$ cat config.mk
export PLATFORM = asap7
export DESIGN_NAME = fixed_divider
export DESIGN_NICKNAME = d
export VERILOG_FILES = /design/src/rtl/fixed_divider.sv
export SDC_FILE = /design/constraint.sdc
export NUM_CORES = 1
export LEC_CHECK = 0
export ABC_CLOCK_PERIOD_IN_PS = 1240
export BUFFER_PORTS_ARGS = -buffer_cell BUFx2_ASAP7_75t_R
export CAP_MARGIN = 40
export CORE_MARGIN = 1
export CORE_UTILIZATION = 60
export CORNER = WC
export CTS_CLUSTER_SIZE = 16
export DETAILED_ROUTE_END_ITERATION = 8
export GPL_ROUTABILITY_DRIVEN = 0
export PLACE_DENSITY = 0.88
export SYNTH_ARGS = -nofsm -noshare
export SYNTH_HDL_FRONTEND = slang
export SYNTH_SLANG_ARGS = --single-unit
export TNS_END_PERCENT = 5
$ cat constraint.sdc
# times in ps, capacitances in fF
create_clock -name clk -period 1240 [get_ports clk]
set_input_delay 124 -clock clk [delete_from_list [all_inputs] [get_ports clk]]
set_output_delay 124 -clock clk [all_outputs]
set_load 5 [all_outputs]
$ cat src/rtl/fixed_divider.sv
// fixed_divider: sequential unsigned Q16.16 restoring divider with start/done handshake.
// One quotient bit per cycle; divide-by-zero short-circuits straight to DONE.
// Optional build macro FIXDIV_ROUND_EN adds a guard bit and rounds half up;
// when it is undefined the quotient is truncated toward zero.
module fixed_divider (
  input  logic        clk,
  input  logic        rst,
  input  logic        start,
  input  logic [15:0] a,
  input  logic [15:0] b,
  input  logic [15:0] c,
  input  logic [15:0] d,
  output logic        busy,
  output logic        done,
  output logic        div0,
  output logic        ovf,
  output logic [31:0] result,
  output logic [15:0] resultE,
  output logic [15:0] resultF
);

`ifdef FIXDIV_ROUND_EN
  localparam int unsigned N_W = 49;
`else
  localparam int unsigned N_W = 48;
`endif
  localparam int unsigned ITERS = N_W;
  localparam int unsigned CNT_W = 6;
  localparam int unsigned D_W   = 32;
  localparam int unsigned R_W   = 33;

  typedef enum logic [1:0] {IDLE, CALC, DONE} state_e;

  state_e             state_q, state_d;
  logic [N_W-1:0]     n_q, n_d;
  logic [N_W-1:0]     q_q, q_d;
  logic [D_W-1:0]     dd_q, dd_d;
  logic [R_W-1:0]     r_q, r_d;
  logic [CNT_W-1:0]   cnt_q, cnt_d;
  logic               busy_q, busy_d;
  logic               done_q, done_d;
  logic               div0_q, div0_d;
  logic               ovf_q, ovf_d;
  logic [31:0]        result_q, result_d;

  logic [R_W:0]       r_shift;
  logic               sub_ok;
  logic [N_W-1:0]     q_step;
  logic               fin_ovf;
  logic [31:0]        fin_res;
`ifdef FIXDIV_ROUND_EN
  logic [48:0]        rnd;
`endif

  // Next-state, datapath step and registered-output computation.
  always_comb begin
    state_d  = state_q;
    n_d      = n_q;
    q_d      = q_q;
    dd_d     = dd_q;
    r_d      = r_q;
    cnt_d    = cnt_q;
    div0_d   = div0_q;
    ovf_d    = ovf_q;
    result_d = result_q;

    // R is always below D, so the 34-bit shifted remainder never loses its top bit.
    r_shift = {r_q, n_q[N_W-1]};
    sub_ok  = (r_shift >= {2'b00, dd_q});
    q_step  = N_W'({q_q, sub_ok});
`ifdef FIXDIV_ROUND_EN
    rnd     = {1'b0, q_step[48:1]} + {48'd0, q_step[0]};
    fin_ovf = |rnd[48:32];
    fin_res = rnd[31:0];
`else
    fin_ovf = |q_step[47:32];
    fin_res = q_step[31:0];
`endif

    case (state_q)
      IDLE: begin
        if (start) begin
          if ({c, d} == 32'h0) begin
            state_d  = DONE;
            div0_d   = 1'b1;
            ovf_d    = 1'b0;
            result_d = 32'hFFFF_FFFF;
          end else begin
            state_d = CALC;
            n_d     = {a, b, {(N_W - 32){1'b0}}};
            dd_d    = {c, d};
            r_d     = '0;
            q_d     = '0;
            cnt_d   = CNT_W'(ITERS);
            div0_d  = 1'b0;
            ovf_d   = 1'b0;
          end
        end
      end
      CALC: begin
        n_d   = N_W'({n_q, 1'b0});
        q_d   = q_step;
        r_d   = sub_ok ? R_W'(r_shift - {2'b00, dd_q}) : R_W'(r_shift);
        cnt_d = cnt_q - CNT_W'(1);
        if (cnt_q == CNT_W'(1)) begin
          state_d  = DONE;
          ovf_d    = fin_ovf;
          result_d = fin_ovf ? 32'hFFFF_FFFF : fin_res;
        end
      end
      DONE: begin
        state_d = IDLE;
      end
      default: begin
        state_d = IDLE;
      end
    endcase

    busy_d = (state_d == CALC);
    done_d = (state_d == DONE);
  end

  // State and datapath registers with synchronous active-high reset.
  always_ff @(posedge clk) begin
    if (rst) begin
      state_q  <= IDLE;
      n_q      <= '0;
      q_q      <= '0;
      dd_q     <= '0;
      r_q      <= '0;
      cnt_q    <= '0;
      busy_q   <= 1'b0;
      done_q   <= 1'b0;
      div0_q   <= 1'b0;
      ovf_q    <= 1'b0;
      result_q <= '0;
    end else begin
      state_q  <= state_d;
      n_q      <= n_d;
      q_q      <= q_d;
      dd_q     <= dd_d;
      r_q      <= r_d;
      cnt_q    <= cnt_d;
      busy_q   <= busy_d;
      done_q   <= done_d;
      div0_q   <= div0_d;
      ovf_q    <= ovf_d;
      result_q <= result_d;
    end
  end

  assign busy    = busy_q;
  assign done    = done_q;
  assign div0    = div0_q;
  assign ovf     = ovf_q;
  assign result  = result_q;
  assign resultE = result_q[31:16];
  assign resultF = result_q[15:0];

endmodule

# After elaboration in Yosys (flattened, before gate mapping)
# Index checks and enable logic that the tools add are counted.
# op_classes
addsub	2
multipliers	0
div_mod_pow	0
magnitude_cmp	1
eq_ne	8
n_shift	0
mux	26
bitwise_logic	1
n_reduce_logical	9
# ops
op	count
32-bit 2-to-1 mux	4
33-bit 2-to-1 mux	3
48-bit 2-to-1 mux	2
48-bit one-hot mux with 2 select lines	1
47-bit 2-to-1 mux	2
47-bit one-hot mux with 2 select lines	1
33-bit one-hot mux with 2 select lines	1
32-bit one-hot mux with 2 select lines	1
34-bit by 32-bit >= comparator with 1-bit output	1
33-bit by 32-bit subtractor with 33-bit output	1
32-bit zero test	1
16-bit OR reduction	1
6-bit 2-to-1 mux	2
6-bit one-hot mux with 2 select lines	1
3-bit AND reduction	3
2-bit inequality test (second input constant)	4
6-bit by 1-bit == test with 1-bit output (second input constant)	1
2-bit 2-to-1 mux	3
6-bit by 1-bit subtractor with 6-bit output (second input constant)	1
2-bit by 1-bit == test with 1-bit output (second input constant)	2
2-bit one-hot mux with 2 select lines	1
4-bit AND reduction	1
1-bit 2-to-1 mux	3
2-bit == test (second input constant)	1
other kinds (5)	5
# totals
regBits	204
latch_bits	0
mem_bits_rw	0
romBits	0
inputBits	67
output_inout_bits	68
word_cells	58
memories	0

# Logic depth before layout (Yosys ltp)
# Gate-level depths: netlist (run 1).
# depth
word_depth	5
ltp_mapped	14

# Worst setup path before layout (run 1)
# Ideal clock, no wire load.
# synth_path
path_type	reg2reg
from	reg dd_q[0]
to	reg r_q[24]
setup_time_ps	27.3
arrival_ps	591.2
t_required_ps	1212.7
slack_ps	621.5
path_stages_with_launch	15
path_buffers	3
cell_sequence	DFFHQNx1 > INVx1 > AND2x2 > FAx1 > MAJx2 > OA211x2 > OAI21x1 > AOI21x1 > OA211x2 > BUFx6f > NOR2x2 > BUFx6f > OR3x1 > AO32x1 > BUFx3
# synth_via
elab_chain_cells	3
# synth_rtl
element	line_no	source
start, declared	37	logic [D_W-1:0] dd_q, dd_d;
start signal, assigned	129	dd_q <= '0;
start signal, assigned	141	dd_q <= dd_d;
33-bit by 32-bit subtractor with 33-bit output / 34-bit by 32-bit >= comparator with 1-bit output (equally long branches)	103, 69	
33-bit 2-to-1 mux *	103	r_d = sub_ok ? R_W'(r_shift - {2'b00, dd_q}) : R_W'(r_shift);
33-bit one-hot mux with 2 select lines *	80	case (state_q)
end signal, assigned	142	r_q <= r_d;
end, declared	38	logic [R_W-1:0] r_q, r_d;
# Mark *: on every way between the ends. The rest lies on a longest branch, timed or not.
# A chain may end at the register's enable or synchronous reset.

# Final worst setup path (run 1)
# layout_path
from	reg dd_q[0]
to	reg r_q[22]
# The elaborated chain is that of the path after synthesis.

==> impl_metrics.py, run 1 <==
metrics = {
    "route": {
        "postRouteAntennaNets": 0,
        "drtIter0Drc": 274,
        "num_vias": 11200,
        "via_per_inst": 8.18,
        "routed_wl_um": 3090,
        "drcViolationCount": 0,
        "wl_per_cell_um": 2.26,
        "drtPass1Iterations": 6,
    },
    "hold_path": {
        "hold_end": "dd_q[29]",
        "hold_depth": 2,
        "worstHoldStart": "c[13]",
        "hp-class": "in -> reg",
    },
    "setup_path": {
        "path_class": "reg -> reg",
        "critPathMaxFanout": 29,
        "cp-start-kind": "flip-flop",
        "timing.rr.end": "r_q[22]",
        "arrival_ps": 913,
        "crit_slowest_cell": "BUFx2",
        "rrSetupSlack_ps": 428,
        "cpMostUsedCell": "OA211x2",
        "required_ps": 1342,
        "r2r-start": "dd_q[0]",
        "critPathCaptureType": "flip-flop",
        "critical_path.cell_chain": "INVx1 > AND2x2 > FAx1 > MAJx2 > OA211x2 > OAI21x1 > AOI21x1 > OA211x2 > NOR2x2 > BUFx2 > AO32x1 > OA21x2",
        "max_stage_delay_ps": 130,
        "ff2ff_path_depth": 12,
    },
    "yosys": {
        "async_flop_share_pct": 0,
        "yosys.area.top_type": "DFFHQNx1",
        "synth_nets": 1309,
        "synthTopCellsByArea": "DFFHQNx1 34%, BUFx2 6.3%, AND2x2 6.3%",
        "syn_avg_cell_area_um2": 0.130,
        "yosys_warnings": 1,
        "yosysTopAreaCellShare_pct": 33.7,
        "ys_seq_elements": 186,
        "syn_inst": 1241,
        "synth_cell_type_count": 44,
        "ys_seq_area_share_pct": 33.7,
        "synth_top_flop_cell": "DFFHQNx1",
        "syn_area_um2": 161,
    },
    "timing": {
        "setup_viol_count_final": 0,
        "finalHoldViolations": 0,
        "drv_slew": 0,
        "clock.fmax_mhz": 1230,
        "slew_headroom_pct": 16.0,
        "rsz0062_at_grt": "false",
        "holdWs_ps": 42.9,
        "clock_skew_ps": 12.8,
        "post-route-period-util_pct": 65.4,
        "timing.final.crit_period_ps": 812,
        "worstMarginPinSlew_ps": 269,
        "finalSetupTns_ps": 0,
    },
    "floorplanning": {
        "io_pins": 135,
        "start_util_pct": 60.9,
        "die-area_um2": 337,
        "dieWidth_um": 18.4,
        "rows": 60,
        "core_area_um2": 264,
        "die_h_um": 18.4,
    },
    "finish": {
        "synthToLayoutAreaGrowth_pct": 5.67,
        "post_layout_nonfiller_instances": 1368,
        "antenna_cells": 0,
        "num-fill-cells": 1254,
        "final_nets": 1303,
        "drive_gt1_share_pct": 38.6,
        "most-common-layout-cells": "186 x DFFHQNx1, 142 x BUFx2, 129 x INVx1",
        "final_common_cell": "DFFHQNx1",
    },
    "placement": {
        "hpwl_um": 2190,
        "port_buffers": 134,
        "placed_cells": 1336,
    },
    "power": {
        "p_seq_share_pct": 42.3,
        "power_density_nw_per_um2": 2250,
        "p_comb_share_pct": 25.7,
        "p_leak_nw": 2120,
        "switching_share_pct": 33.4,
        "p_clk_share_pct": 32.1,
        "max-vdd-ir-drop_mv": 1.20,
        "p_int_w": 0.000252,
        "switching_power_w": 0.000128,
    },
    "global_route": {
        "grt_pass1_wl_um": 4980,
        "grt_max_degree": 63,
        "grt_usage_pct": 11.0,
        "grt_overflow": 0,
        "grt_pass1_vias": 10300,
    },
    "cts": {
        "post_cts.repair.setup_buffers": 0,
        "cts_max_path_buffers": 2,
        "clk_latency_ps": 130,
        "cts-htree-levels": 4,
        "numCtsBuffers": 17,
        "tritoncts": "done",
        "ctsResizeCount": 0,
        "ctsHoldBuffers": 0,
        "cts.sinks": 186,
        "clock-root-buffer": "BUFx4",
        "clkTransAtPathRegs_ps": 30,
    },
    "job": {
        "cap_violations": 0,
    },
    "status": {
        "status": "finished clean",
    },
}
==> state kept, by name (all words and copies together) (netlist names) <==
| signal | cells |
|---|---|
| n_q | 32 |
| state_q | 1 |
| r_q | 33 |
| dd_q | 32 |
| result | 32 |
| cnt_q | 6 |
| busy | 1 |
| q_q | 47 |
| div0 | 1 |
| ovf | 1 |
==> cell type report <==
type,instances,area [µm²],share of cell area [%]
Multi-Input combinational cell,753,87.5,51.5
Inverter,131,5.77,3.40
Sequential cell,186,54.2,31.9
Timing Repair Buffer,146,10.7,6.32
Clock buffer,17,3.37,1.98
Clock inverter,15,4.78,2.81
Tap cell,120,3.50,2.06
==> routing by layer <==
metal  part of all wire [%]  vias up  track usage, %  wire, µm
M4                       11       96            2.68       347
M3                       51      772            23.4      1590
M2                       35     6026            25.2      1090
M1                        -     4290               -         -
M7                        0        -               0         0
M6                        0        0               0         0
M5                      2.1        0            2.09        66
==> critical path: cells and delay by family (launching register included) <==
| kind | cells | cell delay (ps) |
|---|---|---|
| AO/OA/AOI/OAI | 6 | 291 |
| flip-flops | 1 | 102 |
| buffers and inverters | 2 | 162 |
| AND/OR/NAND/NOR | 2 | 112 |
| adder cells (fa/ha/maj) | 2 | 94 |
==> cells in the mapped netlist (10+ instances only) <==
cell / count
AND4x1: 15
DFFHQNx1: 186
OAI21x1: 23
AOI211x1: 35
NOR2x1: 13
OAI22x1: 47
MAJx2: 12
AO22x1: 15
AO21x1: 59
BUFx3: 24
INVx1: 130
OR4x1: 14
OR3x1: 24
AND2x2: 115
XNOR2x2: 52
AND3x1: 24
NAND2x1: 70
OA211x2: 80
AO32x1: 48
BUFx2: 140
AO221x1: 41
XNOR2x1: 10
OA21x2: 19
==> stage by stage <==
stage | power (W) | setup WS (ps) | util, % | instance area, µm²
2_1_floorplan | 0.000255 | 622 | - | 161
3_3_place_gp | 0.000263 | 422 | 61.2 | 162
3_5_place_dp | 0.000264 | 417 | 61.2 | 162
4_1_cts | 0.000383 | 447 | 64.3 | 170
5_1_grt | 0.000392 | 409 | 64.3 | 170
6_report | 0.000382 | 428 | 64.3 | 170
==> logic make-up after synthesis <==
family	synth area share, %
compound gates	30.2
buf+inv	11.8
simple gates	16.4
xor+xnor	6.67
flops	33.7
fa+ha+maj	1.11
==> power by group through the flow <==
| stage | registers (W) | logic [W] | clock network (W) |
|---|---|---|---|
| floorplan | 0.000164 | 0.0000911 | 0 |
| global placement | 0.000166 | 0.0000963 | 0 |
| detailed placement | 0.000167 | 0.0000973 | 0 |
| CTS | 0.000162 | 0.0000978 | 0.000123 |
| global route | 0.000162 | 0.000102 | 0.000128 |
| finish | 0.000162 | 0.0000981 | 0.000123 |
==> how the worst max path moves through the flow <==
stage             from  endpoint  slack [ps]  cells past startpoint
2_1_floorplan  dd_q[0]   r_q[24]         622                     14
3_3_place_gp     c[14]  cnt_q[5]         422                     11
3_5_place_dp     c[14]  cnt_q[5]         417                     11
4_1_cts        dd_q[0]   r_q[22]         447                     12
5_1_grt        dd_q[0]   r_q[22]         409                     12
6_report       dd_q[0]   r_q[22]         428                     12
No activity file was read; power rests on OpenSTA's default activity.
==> run 2: changes to the inputs <==
--- a/config.mk
+++ b/config.mk
@@ -5,7 +5,7 @@
 export SDC_FILE = /design/constraint.sdc
 export NUM_CORES = 1
 export LEC_CHECK = 0
-export ABC_CLOCK_PERIOD_IN_PS = 1240
+export ABC_CLOCK_PERIOD_IN_PS = 840
 export BUFFER_PORTS_ARGS = -buffer_cell BUFx2_ASAP7_75t_R
 export CAP_MARGIN = 40
 export CORE_MARGIN = 1
==> constraint.sdc (replaced) <==
# times in ps, capacitances in fF
create_clock -name clk -period 840 [get_ports clk]
set_input_delay 84 -clock clk [delete_from_list [all_inputs] [get_ports clk]]
set_output_delay 84 -clock clk [all_outputs]
set_load 5 [all_outputs]
==> impl_metrics.py, run 2 (same netlist as run 1, synthesis figures left out) <==
metrics = {
    "setup_path": {
        "cp-start-kind": "flip-flop",
        "crit_slowest_cell": "DFFHQNx1",
        "cp_num_buf_inv": 2,
        "crit_family": "compound AO/OA/AOI/OAI gates",
        "max_stage_delay_ps": 101,
        "critical_path.cell_chain": "INVx1 > AND2x2 > FAx1 > MAJx2 > OA211x2 > OAI21x1 > AOI21x1 > OA211x2 > NOR2x2 > BUFx6f > OR3x1 > AO32x1",
        "arrival_ps": 821,
        "critPathMaxFanout": 24,
        "required_ps": 944,
        "cpMostUsedCell": "OA211x2",
        "path_class": "reg -> reg",
        "critPathCaptureType": "flip-flop",
    },
    "route": {
        "routed_wl_um": 3160,
        "drtIter0Drc": 313,
        "wl_per_cell_um": 2.26,
        "drtPass1Iterations": 4,
        "via_per_inst": 8.24,
        "postRouteAntennaNets": 0,
        "drcViolationCount": 0,
        "num_vias": 11500,
    },
    "timing": {
        "finalSetupTns_ps": 0,
        "post-route-period-util_pct": 85.3,
        "slew_headroom_pct": 16.3,
        "rsz0062_at_grt": "false",
        "clock_skew_ps": 10.4,
        "setup_viol_count_final": 0,
        "timing.final.crit_period_ps": 717,
        "worstMarginPinSlew_ps": 268,
        "clock.fmax_mhz": 1400,
        "finalHoldViolations": 0,
        "drv_slew": 0,
    },
    "floorplanning": {
        "rows": 60,
        "die-area_um2": 337,
        "start_util_pct": 60.9,
        "core_area_um2": 264,
        "die_h_um": 18.4,
        "io_pins": 135,
        "dieWidth_um": 18.4,
    },
    "cts": {
        "clkTransAtPathRegs_ps": 31,
        "cts.sinks": 186,
        "post_cts.repair.setup_buffers": 0,
        "cts_max_path_buffers": 2,
        "clk_latency_ps": 131,
        "clock-root-buffer": "BUFx4",
        "cts-htree-levels": 4,
        "numCtsBuffers": 17,
        "tritoncts": "done",
    },
    "finish": {
        "final_nets": 1331,
        "largest_register_ffs": 47,
        "final_common_cell": "DFFHQNx1",
        "max_flop_register": "q_q",
        "antenna_cells": 0,
        "num-fill-cells": 1205,
        "drive_gt1_share_pct": 40.0,
        "reg.largest.list": "q_q (47), r_q (33)",
        "post_layout_nonfiller_instances": 1396,
        "synthToLayoutAreaGrowth_pct": 6.81,
        "most-common-layout-cells": "186 x DFFHQNx1, 168 x BUFx2, 129 x INVx1",
        "final_util_pct": 65.0,
    },
    "global_route": {
        "grt_max_degree": 67,
        "grt_pass1_vias": 10400,
        "grt_usage_pct": 11.1,
        "grt_overflow": 0,
        "grt_pass1_wl_um": 5010,
    },
    "placement": {
        "hpwl_um": 2240,
        "placed_cells": 1337,
        "port_buffers": 134,
    },
    "power": {
        "total_power_w": 0.000567,
        "p_leak_nw": 2150,
        "power_density_nw_per_um2": 3300,
        "max-vdd-ir-drop_mv": 1.72,
    },
    "job": {
        "cap_violations": 0,
    },
    "status": {
        "status": "finished clean",
    },
    "hold_path": {
        "hp-class": "in -> reg",
    },
}
[run 2: final cells by class]
class | instances | area [µm²] | area share (%)
multi-input cells | 753 | 87.5 | 51.0
flip-flops and latches | 186 | 54.2 | 31.6
repair buffers | 174 | 12.9 | 7.50
inverters | 131 | 5.77 | 3.36
clock inverters | 15 | 4.46 | 2.60
well taps | 120 | 3.50 | 2.04
clock buffers | 17 | 3.37 | 1.96
[run 2: worst register-to-register path, stage by stage (launching register included)]
cell      delay, ps
DFFHQNx1        101
INVx1            32
AND2x2           38
FAx1             36
MAJx2            56
OA211x2          53
OAI21x1          27
AOI21x1          28
OA211x2          76
NOR2x2           87
BUFx6f           75
OR3x1            46
AO32x1           34
[run 2: report_power, final]
| group | switching, W | internal, W | total [W] | leakage (nW) |
|---|---|---|---|---|
| clock | 0.000100 | 0.0000817 | 0.000182 | 115 |
| combinational | 0.0000777 | 0.0000674 | 0.000147 | 1540 |
| sequential | 0.0000127 | 0.000225 | 0.000238 | 493 |
[run 2: stage by stage]
step / setup WS (ps) / hold slack [ps] / area [µm²]
6_report: 123 / 6.10 / 172
3_3_place_gp: 147 / 83.7 / 162
2_1_floorplan: 222 / 81.0 / 161
5_1_grt: 105 / 0.187 / 172
4_1_cts: 132 / 1.19 / 170
3_5_place_dp: 138 / 83.3 / 162
[run 2: path summary, 6_finish.rpt]
path              cells after the start     from  slack [ps]       end
setup / recovery                     12  dd_q[0]         123   r_q[13]
hold / removal                        2    c[12]           6  dd_q[28]
setup reg to reg                     12  dd_q[0]         123   r_q[13]
hold reg to reg                       1  n_q[44]          84   n_q[44]
[run 2: routing by layer]
layer  wire length (µm)  vias to the layer above  track usage [%]  share of wire, %
M1                    -                     4349                -                 -
M2                 1120                     6204             25.0                35
M3                 1590                      830             23.1                50
M4                  351                      120             2.86                11
M5                   99                        2             2.78               3.1
M6                    0                        0                0                 0
M7                    0                        -                0                 0
[run 2: repair_timing]
action / CTS / global route
hold endpoints to repair: 0 / 27
hold buffers: 0 / 27
resized for setup: 0 / 0
==> run 3: changes to the inputs <==
--- a/config.mk
+++ b/config.mk
@@ -9,12 +9,12 @@
 export BUFFER_PORTS_ARGS = -buffer_cell BUFx2_ASAP7_75t_R
 export CAP_MARGIN = 40
 export CORE_MARGIN = 1
-export CORE_UTILIZATION = 60
+export CORE_UTILIZATION = 41
 export CORNER = WC
 export CTS_CLUSTER_SIZE = 16
 export DETAILED_ROUTE_END_ITERATION = 8
 export GPL_ROUTABILITY_DRIVEN = 0
-export PLACE_DENSITY = 0.88
+export PLACE_DENSITY = 0.66
 export SYNTH_ARGS = -nofsm -noshare
 export SYNTH_HDL_FRONTEND = slang
 export SYNTH_SLANG_ARGS = --single-unit
==> impl_metrics.py, run 3 (same netlist as run 1, synthesis figures left out) <==
metrics = {
    "power": {
        "power_density_nw_per_um2": 3240,
        "p_leak_nw": 2150,
        "max-vdd-ir-drop_mv": 1.30,
    },
    "cts": {
        "clock-root-buffer": "BUFx4",
        "clkTransAtPathRegs_ps": 29,
        "cts-htree-levels": 4,
        "cts_max_path_buffers": 2,
        "cts.sinks": 186,
        "tritoncts": "done",
        "ctsResizeCount": 0,
        "clk_latency_ps": 132,
        "numCtsBuffers": 17,
    },
    "hold_path": {
        "hp-class": "in -> reg",
    },
    "finish": {
        "synthToLayoutAreaGrowth_pct": 7.18,
        "max_flop_register": "q_q",
        "most-common-layout-cells": "186 x DFFHQNx1, 172 x BUFx2, 129 x INVx1",
        "final_nets": 1337,
        "final_util_pct": 44.2,
        "final_common_cell": "DFFHQNx1",
        "largest_register_ffs": 47,
        "drive_gt1_share_pct": 40.2,
        "reg.largest.list": "q_q (47), r_q (33)",
        "post_layout_nonfiller_instances": 1428,
        "antenna_cells": 0,
    },
    "global_route": {
        "grt_pass1_vias": 10300,
        "grt_usage_pct": 8.47,
        "grt_overflow": 0,
        "grt_max_degree": 94,
        "grt_pass1_wl_um": 5270,
    },
    "route": {
        "postRouteAntennaNets": 0,
        "route.m4.wl_um": 281,
        "drtPass1Iterations": 4,
        "via_per_inst": 7.90,
        "wl_per_cell_um": 2.35,
        "routed-wl-m3_um": 1600,
        "drcViolationCount": 0,
        "drtIter0Drc": 292,
        "routed_wl_um": 3350,
        "m2_length_um": 1370,
        "num_vias": 11300,
    },
    "floorplanning": {
        "dieWidth_um": 21.8,
        "io_pins": 135,
        "start_util_pct": 41.3,
        "rows": 73,
        "die_h_um": 21.8,
        "die-area_um2": 475,
        "core_area_um2": 390,
    },
    "timing": {
        "post-route-period-util_pct": 87.7,
        "timing.final.crit_period_ps": 737,
        "finalSetupTns_ps": 0,
        "worstMarginPinSlew_ps": 237,
        "drv_slew": 0,
        "clock.fmax_mhz": 1360,
        "finalHoldViolations": 0,
        "rsz0062_at_grt": "false",
        "slew_headroom_pct": 26.0,
        "setup_viol_count_final": 0,
        "clock_skew_ps": 9.43,
    },
    "placement": {
        "port_buffers": 134,
        "placed_cells": 1365,
        "hpwl_um": 2380,
    },
    "setup_path": {
        "path_class": "reg -> reg",
        "cp-start-kind": "flip-flop",
        "arrival_ps": 842,
        "required_ps": 946,
        "critPathCaptureType": "flip-flop",
        "critPathMaxFanout": 24,
    },
    "status": {
        "status": "finished clean",
    },
    "job": {
        "cap_violations": 0,
    },
}
run 3: path summary, 6_finish.rpt:
| path | from | to | slack [ps] | cells past startpoint |
|---|---|---|---|---|
| max reg2reg | dd_q[0] | r_q[9] | 103 | 12 |
| min reg2reg | n_q[29] | n_q[29] | 84 | 1 |
| min | d[15] | dd_q[15] | 8 | 2 |
| max | dd_q[0] | r_q[9] | 103 | 12 |
run 3: final cells by class:
class / count / area, µm²
Fill cell: 1877 / 217
Multi-Input combinational cell: 753 / 87.5
Sequential cell: 186 / 54.2
Timing Repair Buffer: 180 / 13.4
Inverter: 131 / 5.77
Tap cell: 146 / 4.26
Clock buffer: 19 / 3.69
Clock inverter: 13 / 3.48
run 3: report_power, final:
part,total [W],internal (W),switching (W),leakage (nW)
sequential,0.000238,0.000225,0.0000126,493
combinational,0.000147,0.0000676,0.0000780,1550
clock,0.000172,0.0000820,0.0000903,106
total,0.000558,0.000375,0.000181,2150
run 3: per-stage QoR:
step	hold WS (ps)	area (µm²)	worst slack (ps)	power [W]
finish	8.38	172	103	0.000558
detailed placement	83.4	163	119	0.000390
global route	0.582	172	77.1	0.000575
global placement	83.6	163	132	0.000390
floorplan	81.0	161	222	0.000376
CTS	0.682	172	112	0.000561
run 3: repair_timing:
item / 4_1_cts / 5_1_grt
setup buffers: 0 / 0
hold endpoints to repair: 24 / 7
hold buffers: 24 / 7
run 3: worst max-delay path, stage by stage, from the launching register on:
cell      delay (ps)
DFFHQNx1         101
INVx1             33
AND2x2            37
FAx1              35
MAJx2             56
OA211x2           53
OAI21x1           28
AOI21x1           28
OA211x2           76
NOR2x2            80
BUFx5             90
OR3x1             39
AO32x1            35
run 3: layer usage:
| metal | vias up | part of all wire (%) | track usage (%) |
|---|---|---|---|
| M1 | 4362 | - | - |
| M2 | 6193 | 41 | 20.1 |
| M3 | 611 | 48 | 16.5 |
| M4 | 117 | 8.4 | 2.36 |
| M5 | 0 | 2.9 | 2.37 |
| M6 | 0 | 0 | 0 |
| M7 | - | 0 | 0 |
